===== config.mk =====
export PLATFORM = asap7
export DESIGN_NAME = rob_commit_flat
export DESIGN_NICKNAME = d
export VERILOG_FILES = /design/src/rtl/tomasulo_pkg.sv /design/src/rtl/rob_commit_if.sv /design/src/rtl/rob_entry_file.sv /design/src/rtl/rob_commit.sv /design/src/flat_wrapper.sv
export SDC_FILE = /design/constraint.sdc
export NUM_CORES = 1
export LEC_CHECK = 0
export ABC_AREA = 1
export BUFFER_PORTS_ARGS = -buffer_cell BUFx2_ASAP7_75t_R
export CAP_MARGIN = 20
export CORE_UTILIZATION = 60
export CORNER = TC
export CTS_CLUSTER_SIZE = 20
export DETAILED_ROUTE_END_ITERATION = 10
export GPL_ROUTABILITY_DRIVEN = 0
export PLACE_DENSITY = 0.8
export SYNTH_ARGS = -nofsm -noshare
export SYNTH_HDL_FRONTEND = slang
export SYNTH_SLANG_ARGS = --single-unit

===== constraint.sdc =====
# times in ps, capacitances in fF
create_clock -name clk1 -period 1020 [get_ports clk1]
set_input_delay 51 -clock clk1 [delete_from_list [all_inputs] [get_ports clk1]]
set_output_delay 51 -clock clk1 [all_outputs]
set_load 5 [all_outputs]

===== src/rtl/tomasulo_pkg.sv =====
// Shared ROB/Tomasulo constants, entry layout and opcode helpers.
package tomasulo_pkg;
  localparam int ROB_DEPTH = 8;
  localparam int TAG_W     = 3;
  localparam int DATA_W    = 16;

  localparam logic [3:0] OP_ADD   = 4'b0000;
  localparam logic [3:0] OP_SUB   = 4'b0001;
  localparam logic [3:0] OP_MUL   = 4'b0010;
  localparam logic [3:0] OP_DIV   = 4'b0011;
  localparam logic [3:0] OP_LOAD  = 4'b0100;
  localparam logic [3:0] OP_STORE = 4'b0101;
  localparam logic [3:0] OP_BEQ   = 4'b0110;
  localparam logic [3:0] OP_BNEQ  = 4'b0111;

  typedef logic [TAG_W-1:0]  tag_t;
  typedef logic [DATA_W-1:0] data_t;

  typedef struct packed {
    logic       busy;
    logic       done;
    logic [3:0] func;
    logic [3:0] rd;
    logic [7:0] addr;
    data_t      value;
  } rob_entry_t;

  function automatic logic writes_reg(input logic [3:0] f);
    return f <= OP_LOAD;
  endfunction

  function automatic logic is_branch(input logic [3:0] f);
    return (f == OP_BEQ) || (f == OP_BNEQ);
  endfunction
endpackage


===== src/rtl/rob_commit_if.sv =====
// Issue / CDB / retire bundle between the pipeline and the ROB.
interface rob_commit_if;
  import tomasulo_pkg::*;

  logic       alloc_valid;
  logic [3:0] alloc_func;
  logic [3:0] alloc_rd;
  logic [7:0] alloc_addr;
  logic       alloc_ready;
  tag_t       alloc_tag;

  logic       cdb_valid;
  tag_t       cdb_tag;
  data_t      cdb_data;

  logic       commit_we;
  logic [3:0] commit_rd;
  data_t      commit_data;
  tag_t       commit_tag;

  logic       mem_we;
  logic [7:0] mem_addr;
  data_t      mem_wdata;

  logic       flush;
  logic [3:0] flush_pc;

  modport master (
    output alloc_valid, alloc_func, alloc_rd, alloc_addr,
    output cdb_valid, cdb_tag, cdb_data,
    input  alloc_ready, alloc_tag,
    input  commit_we, commit_rd, commit_data, commit_tag,
    input  mem_we, mem_addr, mem_wdata,
    input  flush, flush_pc
  );

  modport slave (
    input  alloc_valid, alloc_func, alloc_rd, alloc_addr,
    input  cdb_valid, cdb_tag, cdb_data,
    output alloc_ready, alloc_tag,
    output commit_we, commit_rd, commit_data, commit_tag,
    output mem_we, mem_addr, mem_wdata,
    output flush, flush_pc
  );
endinterface


===== src/rtl/rob_entry_file.sv =====
// ROB entry storage: allocate, CDB writeback and retire write ports.
module rob_entry_file
  import tomasulo_pkg::*;
(
  input  logic       clk1,
  input  logic       rst_n,
  input  logic       flush,
  input  logic       alloc_en,
  input  tag_t       alloc_idx,
  input  logic [3:0] alloc_func,
  input  logic [3:0] alloc_rd,
  input  logic [7:0] alloc_addr,
  input  logic       cdb_valid,
  input  tag_t       cdb_tag,
  input  data_t      cdb_data,
  input  logic       retire_en,
  input  tag_t       retire_idx,
  input  tag_t       rd_idx,
  output rob_entry_t rd_entry
);
  rob_entry_t ent [ROB_DEPTH];

  // later assignments win: retire over CDB, allocate over both
  always_ff @(posedge clk1 or negedge rst_n) begin
    if (!rst_n) begin
      for (int i = 0; i < ROB_DEPTH; i++)
        ent[i] <= '0;
    end else begin
      for (int i = 0; i < ROB_DEPTH; i++) begin
        if (flush) begin
          ent[i].busy <= 1'b0;
          ent[i].done <= 1'b0;
        end else begin
          if (cdb_valid && cdb_tag == tag_t'(i)
              && ent[i].busy) begin
            ent[i].done  <= 1'b1;
            ent[i].value <= cdb_data;
          end
          if (retire_en && retire_idx == tag_t'(i)) begin
            ent[i].busy <= 1'b0;
            ent[i].done <= 1'b0;
          end
          if (alloc_en && alloc_idx == tag_t'(i)) begin
            ent[i].busy <= 1'b1;
            ent[i].done <= 1'b0;
            ent[i].func <= alloc_func;
            ent[i].rd   <= alloc_rd;
            ent[i].addr <= alloc_addr;
          end
        end
      end
    end
  end

  assign rd_entry = ent[rd_idx];
endmodule


===== src/rtl/rob_commit.sv =====
// In-order ROB: pointers, occupancy and single-slot retire/flush.
module rob_commit
  import tomasulo_pkg::*;
(
  input logic         clk1,
  input logic         rst_n,
  rob_commit_if.slave bus
);
  localparam logic [3:0] FULL = 4'(ROB_DEPTH);

  tag_t       head_p;
  tag_t       tail_p;
  logic [3:0] count;
  rob_entry_t head_e;
  logic       alloc_fire;
  logic       commit_fire;
  logic       taken;
  logic       wr_reg;
  logic       wr_mem;

  assign bus.alloc_ready = (count < FULL);
  assign bus.alloc_tag   = tail_p;

  assign commit_fire = head_e.busy && head_e.done;
  assign wr_reg      = commit_fire && writes_reg(head_e.func);
  assign wr_mem      = commit_fire && (head_e.func == OP_STORE);
  assign taken       = commit_fire && is_branch(head_e.func)
                       && head_e.value[0];
  // a taken branch wipes the ROB, so a same-cycle allocation is dropped
  assign alloc_fire  = bus.alloc_valid && bus.alloc_ready && !taken;

  rob_entry_file u_file (
    .clk1       (clk1),
    .rst_n      (rst_n),
    .flush      (taken),
    .alloc_en   (alloc_fire),
    .alloc_idx  (tail_p),
    .alloc_func (bus.alloc_func),
    .alloc_rd   (bus.alloc_rd),
    .alloc_addr (bus.alloc_addr),
    .cdb_valid  (bus.cdb_valid),
    .cdb_tag    (bus.cdb_tag),
    .cdb_data   (bus.cdb_data),
    .retire_en  (commit_fire),
    .retire_idx (head_p),
    .rd_idx     (head_p),
    .rd_entry   (head_e)
  );

  always_ff @(posedge clk1 or negedge rst_n) begin
    if (!rst_n) begin
      head_p <= '0;
      tail_p <= '0;
      count  <= '0;
    end else if (taken) begin
      head_p <= '0;
      tail_p <= '0;
      count  <= '0;
    end else begin
      if (alloc_fire)
        tail_p <= tail_p + tag_t'(1);
      if (commit_fire)
        head_p <= head_p + tag_t'(1);
      count <= count + 4'(alloc_fire) - 4'(commit_fire);
    end
  end

  always_ff @(posedge clk1 or negedge rst_n) begin
    if (!rst_n) begin
      bus.commit_we   <= 1'b0;
      bus.commit_rd   <= '0;
      bus.commit_data <= '0;
      bus.commit_tag  <= '0;
      bus.mem_we      <= 1'b0;
      bus.mem_addr    <= '0;
      bus.mem_wdata   <= '0;
      bus.flush       <= 1'b0;
      bus.flush_pc    <= '0;
    end else begin
      bus.commit_we <= wr_reg;
      bus.mem_we    <= wr_mem;
      bus.flush     <= taken;
      if (wr_reg) begin
        bus.commit_rd   <= head_e.rd;
        bus.commit_data <= head_e.value;
        bus.commit_tag  <= head_p;
      end
      if (wr_mem) begin
        bus.mem_addr  <= head_e.addr;
        bus.mem_wdata <= head_e.value;
      end
      if (taken)
        bus.flush_pc <= head_e.rd;
    end
  end
endmodule

===== src/flat_wrapper.sv =====
// flat-port wrapper written by rule: the top's interface ports become plain ports
module rob_commit_flat import tomasulo_pkg::*;
  (clk1, rst_n, bus_alloc_valid, bus_alloc_func, bus_alloc_rd, bus_alloc_addr, bus_cdb_valid, bus_cdb_tag, bus_cdb_data, bus_alloc_ready, bus_alloc_tag, bus_commit_we, bus_commit_rd, bus_commit_data, bus_commit_tag, bus_mem_we, bus_mem_addr, bus_mem_wdata, bus_flush, bus_flush_pc);
  rob_commit_if bus_i ();
  input logic clk1;
  input logic rst_n;
  input wire logic [$bits(bus_i.alloc_valid)-1:0] bus_alloc_valid;
  input wire logic [$bits(bus_i.alloc_func)-1:0] bus_alloc_func;
  input wire logic [$bits(bus_i.alloc_rd)-1:0] bus_alloc_rd;
  input wire logic [$bits(bus_i.alloc_addr)-1:0] bus_alloc_addr;
  input wire logic [$bits(bus_i.cdb_valid)-1:0] bus_cdb_valid;
  input wire logic [$bits(bus_i.cdb_tag)-1:0] bus_cdb_tag;
  input wire logic [$bits(bus_i.cdb_data)-1:0] bus_cdb_data;
  output wire logic [$bits(bus_i.alloc_ready)-1:0] bus_alloc_ready;
  output wire logic [$bits(bus_i.alloc_tag)-1:0] bus_alloc_tag;
  output wire logic [$bits(bus_i.commit_we)-1:0] bus_commit_we;
  output wire logic [$bits(bus_i.commit_rd)-1:0] bus_commit_rd;
  output wire logic [$bits(bus_i.commit_data)-1:0] bus_commit_data;
  output wire logic [$bits(bus_i.commit_tag)-1:0] bus_commit_tag;
  output wire logic [$bits(bus_i.mem_we)-1:0] bus_mem_we;
  output wire logic [$bits(bus_i.mem_addr)-1:0] bus_mem_addr;
  output wire logic [$bits(bus_i.mem_wdata)-1:0] bus_mem_wdata;
  output wire logic [$bits(bus_i.flush)-1:0] bus_flush;
  output wire logic [$bits(bus_i.flush_pc)-1:0] bus_flush_pc;
  assign bus_i.alloc_valid = bus_alloc_valid;
  assign bus_i.alloc_func = bus_alloc_func;
  assign bus_i.alloc_rd = bus_alloc_rd;
  assign bus_i.alloc_addr = bus_alloc_addr;
  assign bus_i.cdb_valid = bus_cdb_valid;
  assign bus_i.cdb_tag = bus_cdb_tag;
  assign bus_i.cdb_data = bus_cdb_data;
  assign bus_alloc_ready = bus_i.alloc_ready;
  assign bus_alloc_tag = bus_i.alloc_tag;
  assign bus_commit_we = bus_i.commit_we;
  assign bus_commit_rd = bus_i.commit_rd;
  assign bus_commit_data = bus_i.commit_data;
  assign bus_commit_tag = bus_i.commit_tag;
  assign bus_mem_we = bus_i.mem_we;
  assign bus_mem_addr = bus_i.mem_addr;
  assign bus_mem_wdata = bus_i.mem_wdata;
  assign bus_flush = bus_i.flush;
  assign bus_flush_pc = bus_i.flush_pc;
  rob_commit u_core (.clk1(clk1), .rst_n(rst_n), .bus(bus_i));
endmodule

After elaboration in Yosys (flattened, before gate mapping):

Index checks and enable logic that the tools add are counted.

* output and inout port bits: 58
* input bits: 39
* flip-flop bits (word level): 336
* word-level logic and storage cells: 211

* equality and inequality tests: 24
* magnitude comparators: 3
* multiplexer cells: 40
* add/subtract/negate cells: 4
* reduce and logical (&&, ||, !) cells: 78
* bitwise operators: 2

Operators by type and width (number)
* $mux 18: 8
* $bmux 34 s3: 1
* $mux 34: 2
* $logic_and 1x1->1: 39
* $eq 3x3->1 const B: 12
* $mux 2: 16
* $reduce_and 2->1: 16
* $reduce_bool 4->1: 8
* $reduce_bool 3->1: 8
* $eq 3x2->1 const B: 6
* $eq 4x3->1 const B: 3
* $mux 3: 4
* $eq 3x1->1 const B: 3
* $logic_not 3->1: 3
* $mux 1: 8
* $add 3x1->3 const B: 2
* $add 4x1->4: 1
* $ge 4x4->1 const B: 1
* $le 4x3->1 const B: 1
* $lt 4x4->1 const B: 1
* $mux 4: 1
* $not 3->4: 1
* $reduce_bool 2->1: 2
* $sub 4x1->4: 1
* other kinds (3): 3

Logic depth before layout (Yosys ltp):

* word-level depth: 13
* depth in mapped cells: 14
* depth with buffers taken out: 12

Cells and area by module:

From an unflattened synthesis, not the netlist that was laid out.

* cell total of the unflattened synthesis: 2212
* area total of the unflattened synthesis: 294.851 um^2

By module, submodules not included
* rob_entry_file: instances 1, cells each 1917, area each 252.496 um^2, seq. area each 103.110 um^2
* rob_commit: instances 1, cells each 295, area each 42.355 um^2, seq. area each 24.261 um^2

Worst setup path after synthesis:

No wires, ideal clock.

* kind: flip-flop to flip-flop
* from: register u_core.head_p[1]
* to: register u_core.u_file.ent[232] in the netlist's numbering
* clock period less this slack: 384.9 ps
* required time: 992.4 ps
* path slack: 635.1 ps
* setup time: 27.6 ps
* buffers on the path: 3
* arrival time: 357.2 ps
* cell stages (with the launch flop): 14
* cells stage by stage: DFFASRHQNx1 INVx2 BUFx4f AOI21x1 OAI21x1 NAND2x1 NAND2x2 NOR2x2 AOI21x1 AND3x1 BUFx6f BUFx12f NAND2x1 OAI21x1

* cells in the longest elaborated chain, start to end: 12
* elaborated cells on any way between the ends: 15
* those cells by class: 2 x eq/ne; 3 x mux; 2 x bitwise; 8 x reduce/logical

Ends and longest elaborated chain
* from (decl): line rob_commit.sv:11 `tag_t head_p;`
* from (signal assigned): line rob_commit.sv:63 `head_p <= head_p + tag_t'(1);`
* $not 3->4 (implied by the code) *: line rob_entry_file.sv:55 `assign rd_entry = ent[rd_idx];`
* $bmux 34 s3 *: line rob_entry_file.sv:55
* $mux 34 (implied by the code) * (2 in series): line rob_entry_file.sv:55
* $eq 4x3->1: line tomasulo_pkg.sv:33 `return (f == OP_BEQ) || (f == OP_BNEQ);`
* $logic_or 1x1->1: line tomasulo_pkg.sv:33
* $logic_and 1x1->1: line rob_commit.sv:27 `assign taken = commit_fire && is_branch(head_e.func)`
* $logic_and 1x1->1 *: line rob_commit.sv:28 `&& head_e.value[0];`
* $logic_not 1->1: line rob_commit.sv:30 `assign alloc_fire = bus.alloc_valid && bus.alloc_ready && !taken;`
* $logic_and 1x1->1: line rob_commit.sv:30
* $logic_and 1x1->1: line rob_entry_file.sv:43 `if (alloc_en && alloc_idx == tag_t'(i)) begin`
* $reduce_and 2->1 (no source line) *
* to (decl): line rob_entry_file.sv:21 `rob_entry_t ent [ROB_DEPTH];`

Mark *: on every way between the ends. The rest lies on a longest branch, timed or not. The select of a mux whose other input is x is not followed.
A chain may end at the register's enable or synchronous reset.

Worst setup path in the final report:

* from: register u_core.head_p[1]
* to: register u_core.u_file.ent[265] in the netlist's numbering

The elaborated chain is that of the path after synthesis.

==> impl_metrics.py <==
metrics = {
    "outcome": {
        "outcome": "completed",
    },
    "die": {
        "row_count": 76,
        "fp.coreArea_um2": 422.2,
        "pin_count": 97,
        "start_util": 0.6045,
        "die_w_um": 22.62,
        "dieHeight_um": 22.62,
        "die-area_um2": 511.8,
    },
    "setup_path": {
        "slowest_stage": "AND3x1",
        "critPathMaxFanout": 63,
        "cpPeakStageDelay_ps": 128,
        "crit_chain": "INVx2 > NOR2x2 > AOI22x1 > AOI21x1 > NOR2x1 > NOR2x1 > AOI21x1 > AND3x1 > BUFx3 > NAND2x1 > OAI21x1",
        "cp_top_family": "simple AND/OR/NAND/NOR gates",
        "start_kind": "flop",
        "path_class": "flop to flop",
        "worstPathArrival_ps": 814,
        "crit_required_ps": 1098,
        "critPathCaptureType": "flop",
        "path_buf_inv": 2,
    },
    "power": {
        "p_leak_nw": 175.3,
        "ir_worst_vdd_uv": 3403,
        "power.density_nw_per_um2": 7065,
        "finalPower_mw": 2.005,
    },
    "detailed_routing": {
        "avgRoutedWirePerCell_um": 2.131,
        "wirelength_m2_um": 1765,
        "first_pass_iters": 4,
        "dr_wl_m3_um": 2410,
        "drt-initial-drc-count": 383,
        "drc": 0,
        "routed_wl_um": 5053,
        "drtAntennaViolNets": 0,
        "viasPerCell": 7.106,
        "vias": 16850,
        "dr_wl_m4_um": 781,
    },
    "global_routing": {
        "grt_pass1_wl_um": 8033,
        "grt_pass1_vias": 15200,
        "grt_overflow_total": 0,
        "grt_max_degree": 146,
        "grtUsageTotal": 0.1214,
    },
    "clock_tree": {
        "clkSinkCount": 336,
        "postCtsSetupBuffers": 0,
        "htree_num_levels": 2,
        "clk_transition_reported_paths_ps": 16,
        "cts_buffer_depth": 3,
        "cts_tree": "done",
        "cts_root_buf": "BUFx4",
        "cts_resized": 0,
        "cts_buffers": 40,
        "clock_latency_ps": 101,
    },
    "timing": {
        "layout_min_cycle_time_ps": 736.5,
        "finalSetupTns_ps": 0,
        "max_slew_margin": 0.1748,
        "fmax_mhz": 1358,
        "worst_slack_ps": 283.5,
        "tightest_slew_ps": 264.1,
        "fin_skew_ps": 7.743,
        "maxSlewViolCount": 0,
        "setup_viol": 0,
        "hold_viol": 0,
        "holdWs_ps": 7.055,
        "rsz0062_at_grt": "false",
        "post-route-period-util": 0.7220,
    },
    "synthesis": {
        "yosys.area.top_type": "DFFASRHQNx1",
        "synth_cells": 1764,
        "synth-async-reset-ratio": 1.000,
        "post_synth_instance_area_um2": 255.2,
        "syn_area_per_cell_um2": 0.1447,
        "synth_top_area_share": 0.4991,
        "synth.ff_latch_count": 336,
        "synthTopCellsByArea": "DFFASRHQNx1 50%, OAI21x1 7.8%, NAND2x1 6.3%",
        "synth_cell_types": 33,
        "yosysWarnings": 1,
        "ys_top_cells_by_count": "336 x DFFASRHQNx1, 322 x INVx1, 183 x NAND2x1",
        "dominantRegCellSynth": "DFFASRHQNx1",
        "synth_most_common_cell": "DFFASRHQNx1",
        "yosysSeqAreaShare": 0.4991,
    },
    "placement": {
        "placedCellCount": 2242,
        "dp_hpwl_um": 3230,
        "placement.io_buffers": 96,
        "dp_slack_ps": 295.7,
        "place_area_um2": 269.0,
    },
    "layout": {
        "nFillCells": 2178,
        "diodes": 0,
        "final_area_um2": 283.8,
        "layoutNonFillerInstCount": 2371,
        "areaGrowthSynthToFinish_pct": 11.19,
        "final_core_util": 0.6722,
        "layout-drive-gt1-share": 0.1438,
        "nets": 2234,
    },
    "run": {
        "maxCapViolations": 0,
    },
    "min_path": {
        "hold_path.class": "input pin to flop",
    },
}
==> layout make-up <==
| type | instances | area [µm²] | share of cell area |
|---|---|---|---|
| clock buffer | 67 | 9.914 | 0.03494 |
| multi-input combinational | 977 | 99.23 | 0.3497 |
| inverter | 325 | 14.27 | 0.05030 |
| tap | 152 | 4.432 | 0.01562 |
| timing repair buffer | 178 | 13.85 | 0.04881 |
| tie | 336 | 14.70 | 0.05179 |
| sequential | 336 | 127.4 | 0.4489 |
==> report_power, final <==
group          internal [mW]  total (mW)  switching (mW)
logic                  0.379       0.864           0.485
registers              0.673       0.828           0.155
clock network          0.180       0.313           0.133
==> worst reg2reg max path: stages, from the launching register on <==
cell         delay [ps]
DFFASRHQNx1         122
INVx2                75
NOR2x2              111
AOI22x1              59
AOI21x1              18
NOR2x1               26
NOR2x1               25
AOI21x1              42
AND3x1              129
BUFx3                75
NAND2x1              21
OAI21x1              11
==> cells in the final DEF (no fill, tap or decap), drive strengths merged, types with 4 or more instances in the layout <==
| cell type | n |
|---|---|
| AND2 | 9 |
| AND3 | 29 |
| AO21 | 188 |
| AO22 | 85 |
| AO221 | 34 |
| AOI21 | 28 |
| AOI22 | 8 |
| BUF | 245 |
| DFFASRHQN | 336 |
| INV | 325 |
| NAND2 | 187 |
| NOR2 | 182 |
| OA21 | 32 |
| OAI21 | 171 |
| OR2 | 8 |
| OR4 | 4 |
| TIEHI | 336 |
==> final timing paths <==
| path | from | end | slack (ps) | cells past startpoint |
|---|---|---|---|---|
| max reg2reg | u_core.head_p[1] | u_core.u_file.ent[265] | 284 | 11 |
| min in group asynchronous | rst_n | u_core.bus.flush_pc[0] | 13 | 4 |
| max | u_core.head_p[1] | u_core.u_file.ent[265] | 284 | 11 |
| min | bus_cdb_valid | u_core.u_file.ent[32] | 7 | 4 |
| min reg2reg | u_core.bus.mem_wdata[13] | u_core.bus.mem_wdata[13] | 56 | 1 |
| max in group asynchronous | rst_n | u_core.u_file.ent[26] | 804 | 6 |
==> sequential cells by signal, indices dropped and copies added, names as in the netlist <==
signal                  flops
u_core.bus.alloc_tag        3
u_core.bus.commit_data     16
u_core.bus.commit_rd        4
u_core.bus.commit_tag       3
u_core.bus.commit_we        1
u_core.bus.flush            1
u_core.bus.flush_pc         4
u_core.bus.mem_addr         8
u_core.bus.mem_wdata       16
u_core.bus.mem_we           1
u_core.count                4
u_core.head_p               3
u_core.u_file.ent         272
==> routing by layer <==
metal  vias to the layer above  part of all wire  track usage
M2                        9316              0.35       0.3077
M7                           -                 0            0
M6                           0                 0            0
M1                        6144                 -            -
M5                           0             0.019      0.01851
M4                          99              0.15      0.03328
M3                        1290              0.48       0.2401
==> cells by family after synthesis <==
kind of cell	after synthesis	share of synthesized area
xor gates and xnor gates	4	0.002514
buffers and inverters	450	0.1119
adders and majority gates	1	0.0007998
and+or+nand+nor	425	0.1488
AOI/OAI and AO/OA	547	0.2367
DFF	336	0.4991
other	1	0.0001714
==> repair_timing <==
action	in CTS	in global routing
endpoints found under the hold margin	375	0
hold buffers	61	0
setup endpoints to repair	0	0
Note: power is estimated with default switching activity, not from simulation.
